[src/rtl/grf.sv]
// General register file: 32 x 32-bit, r0 hard-wired to zero, two combinational read ports.
// Define GRF_BYPASS_EN to forward same-cycle write data onto a matching read port.
module grf (
    input  logic        clk,
    input  logic        reset,
    input  logic [4:0]  A1,
    input  logic [4:0]  A2,
    input  logic [4:0]  A3,
    input  logic [31:0] WD,
    input  logic        WE,
    output logic [31:0] RD1,
    output logic [31:0] RD2
);

    logic [31:0] regs [0:31];
    logic        wr_live;

    // Reset wins over a write on the same edge; r0 is never loaded.
    always_ff @(posedge clk) begin
        if (reset) begin
            for (int i = 0; i < 32; i++) begin
                regs[i] <= 32'h0000_0000;
            end
        end else if (WE && (A3 != 5'd0)) begin
            regs[A3] <= WD;
        end
    end

    assign wr_live = WE && !reset && (A3 != 5'd0);

    always_comb begin
        RD1 = 32'h0000_0000;
        RD2 = 32'h0000_0000;
        if (A1 != 5'd0) begin
`ifdef GRF_BYPASS_EN
            RD1 = (wr_live && (A3 == A1)) ? WD : regs[A1];
`else
            RD1 = regs[A1];
`endif
        end
        if (A2 != 5'd0) begin
`ifdef GRF_BYPASS_EN
            RD2 = (wr_live && (A3 == A2)) ? WD : regs[A2];
`else
            RD2 = regs[A2];
`endif
        end
    end

`ifndef GRF_BYPASS_EN
    // Without forwarding the live-write qualifier has no reader.
    logic unused_wr_live;
    assign unused_wr_live = wr_live;
`endif

endmodule

[config.mk]
export PLATFORM = asap7
export DESIGN_NAME = grf
export DESIGN_NICKNAME = d
export VERILOG_FILES = /design/src/rtl/grf.sv
export SDC_FILE = /design/constraint.sdc
export NUM_CORES = 2
export LEC_CHECK = 0
export BUFFER_PORTS_ARGS = -buffer_cell BUFx2_ASAP7_75t_R
export CORE_MARGIN = 2
export CORE_UTILIZATION = 60
export CORNER = WC
export DETAILED_ROUTE_END_ITERATION = 10
export PLACE_DENSITY = 0.79
export SLEW_MARGIN = 20
export SYNTH_ARGS = -nofsm -noshare
export SYNTH_HDL_FRONTEND = slang
export SYNTH_SLANG_ARGS = --single-unit
[constraint.sdc]
# times in ps, capacitances in fF
create_clock -name clk -period 410 [get_ports clk]
set_clock_uncertainty 5 [all_clocks]
set_input_delay 20.5 -clock clk [delete_from_list [all_inputs] [get_ports clk]]
set_output_delay 20.5 -clock clk [all_outputs]
set_load 0.5 [all_outputs]
==> impl_results.md <==
* Status: finished, violations left
* Violated checks: negative setup slack
* Slew margin rel. at 13.09%
* Type of the worst setup path: flip-flop to primary output
* GR Layer Usage M4 at 6.939%
* Synth Cell Area at 890.4 sq um
* GR peak layer: M2
* Drt drc at 0
* Overall power at 5.084 mW
* Gpl congestion at 0.6365
* Final Max Tran Viols at 0
* Seq/Total Area, Yosys at 32.49%
* H-tree Lvls at 2
* CP startpoint kind: flip-flop
* Starting Density at 60.40%
* Layout cell share with drive strength beyond 1 at 41.92%
* Deepest clock path buffer count at 3
* Critical Path End Type: primary output
* Worst Path Required at 385 ps
* M2 Use GR at 38.39%
* Synth warnings at 1
* Die ar. at 1808 sq um
* Synthesized Nets at 7219
* WL/cell at 3.602 um
* DP HPWL at 18870 um
* Dpl ws at -56.35 ps
* Final setup TNS at -8055 ps
* Max_cap viols at 0
* Crit path max fanout at 2
* Final wirelength at 28200 um
* Tot GR Track Use at 17.84%
* Row Count at 142
* PortBufs at 113
* Cell variety after synth at 37
* First-pass GRT wire length at 39700 um
* Vias per cell at 9.607
* Syn_area_per_cell at 0.1242 sq um
* Die height at 42.52 um
* Largest Register: regs
* Endpoints failing setup at 64
* Reg2reg setup slack at 138 ps
* Fin area at 963.0 sq um
* Maximum vdd drop at 3.408 mV
* Nets@finish at 7477
* Power Dens Cells at 5280 nW/um^2
* DP Area at 908.6 sq um
* Root Driver: BUFx8
* IO Pins at 114
* Tmin final at 573.3 ps
* Worst-margin pin slew at 278.1 ps
* Largest net degree at the start of global routing at 94
* P_leak at 13870 nW
* Antenna Cells at 0
* RSZ-0062 raised after global routing: yes
* Core area at 1474 sq um
* Fmax at 1744 MHz
* Worst Path Arrival at 548 ps
* Initial DRC Count at 2119
* Later-pin clock latency in the skew report at 167 ps
* Max reg flops at 992
* Overflow after GRT at 0
* Vias in the first global route at 63.59k
* HP Class: input port to flip-flop
* Worst-path clk slew at 26 ps
* M3 GRT Util at 36.76%
* #FFs+latches synth at 992
* Die W at 42.52 um
* Clk sinks at 992
* CTS tree: built
* Number of detailed-route iterations in the first pass at 6
* Final WS setup at -163.3 ps
* ANT nets after route at 0
* Final period utilization at 139.8%
* Via count at 75.21k
* Largest registers: regs x992
* Layout area overhead at 8.148%
* Total CTS buffers at 57
* Hold Vio Cnt, Final at 0
* Synthesized instance count at 7169
* Fin Hold WS at 5.960 ps
metrics by stage:
stage	util (%)	cells
after floorplan	-	7169
after global placement	61.64	7383
after detailed placement	61.64	7383
after CTS	64.97	7772
after global routing	65.32	7828
final	65.32	7828
power by group:
part | switching, mW | leakage, nW | internal, mW
registers | 0.0255 | 2500 | 2.30
logic | 0.491 | 10800 | 0.402
clock network | 0.850 | 546 | 1.00
total | 1.37 | 13900 | 3.70
logic make-up after synthesis:
group	synth area share, %
AND/OR/NAND/NOR	15.13
AO/OA/AOI/OAI	42.12
buffers and inverters	10.26
flip-flops	32.49
routing by layer:
metal	part of all wire, %	routed length, um
M2	27	7740
M3	48	13560
M4	20	5594
M5	4.4	1240
M6	0.19	53
M7	0.053	15
final cells by class:
cell class / count / area (sq um)
fillers: 7290 / 511.1
multi-input cells: 4777 / 509.8
clock inverters: 11 / 1.706
repair buffers: 1057 / 103.2
inverters: 542 / 24.28
flip-flops and latches: 992 / 289.3
clock buffers: 93 / 24.38
well taps: 356 / 10.38
cell usage in the layout (no fill, tap or decap), types with 88 or more instances in the layout:
| master | instances |
|---|---|
| BUFx6f | 266 |
| NAND2x1 | 611 |
| AND2x2 | 314 |
| OR3x1 | 271 |
| OA211x2 | 671 |
| AND3x1 | 96 |
| AO221x1 | 127 |
| DFFHQNx1 | 992 |
| NOR2x1 | 88 |
| INVx1 | 528 |
| BUFx3 | 210 |
| BUFx2 | 531 |
| AOI221x1 | 102 |
| AO32x1 | 145 |
| OAI21x1 | 752 |
| OA21x2 | 902 |
| AO21x1 | 513 |
Yosys cell counts (all sizes together):
cell	n	share of area, %
DFFHQN	992	32
OA21	902	10
BUF	858	7.6
OAI21	752	9.9
OA211	671	8.8
NAND2	613	6.0
INV	542	2.7
AO21	513	5.0
AND2	314	3.1
OR3	271	2.7
AO32	145	1.9
AO221	127	2.1
AOI221	102	2.3
AND3	96	0.94
NOR2	88	0.86
NOR3	64	1.2
OA31	41	1.0
AOI22	32	0.52
OR2	15	0.15
OR4	10	0.11
AO31	5	0.13
OA22	5	0.082
OR5	4	0.052
AND4	2	0.023
AND5	2	0.046
AOI21	2	0.026
OA33	1	0.016
path summary, 6_finish.rpt:
path / startpoint / endpoint / cells past startpoint
max: regs[21][9] / RD1[9] / 7
min: WD[4] / regs[26][4] / 4
max reg2reg: regs[23][30] / regs[23][30] / 5
min reg2reg: regs[28][1] / regs[28][1] / 2
worst max-delay path: stages (launching register included):
cell and delay, ps:
DFFHQNx1 100, BUFx3 43, NAND2x1 14, OA211x2 54
OR3x1 45, AND3x1 26, OA211x2 60, BUFx3 36
timing repair:
item	4_1_cts	5_1_grt
endpoints found under the setup margin	64	64
hold buffers	113	0
pin swaps	257	119
setup buffers	172	50
gates resized for setup	85	1
endpoints found under the hold margin	992	0
No activity file was read; power rests on OpenSTA's default activity.
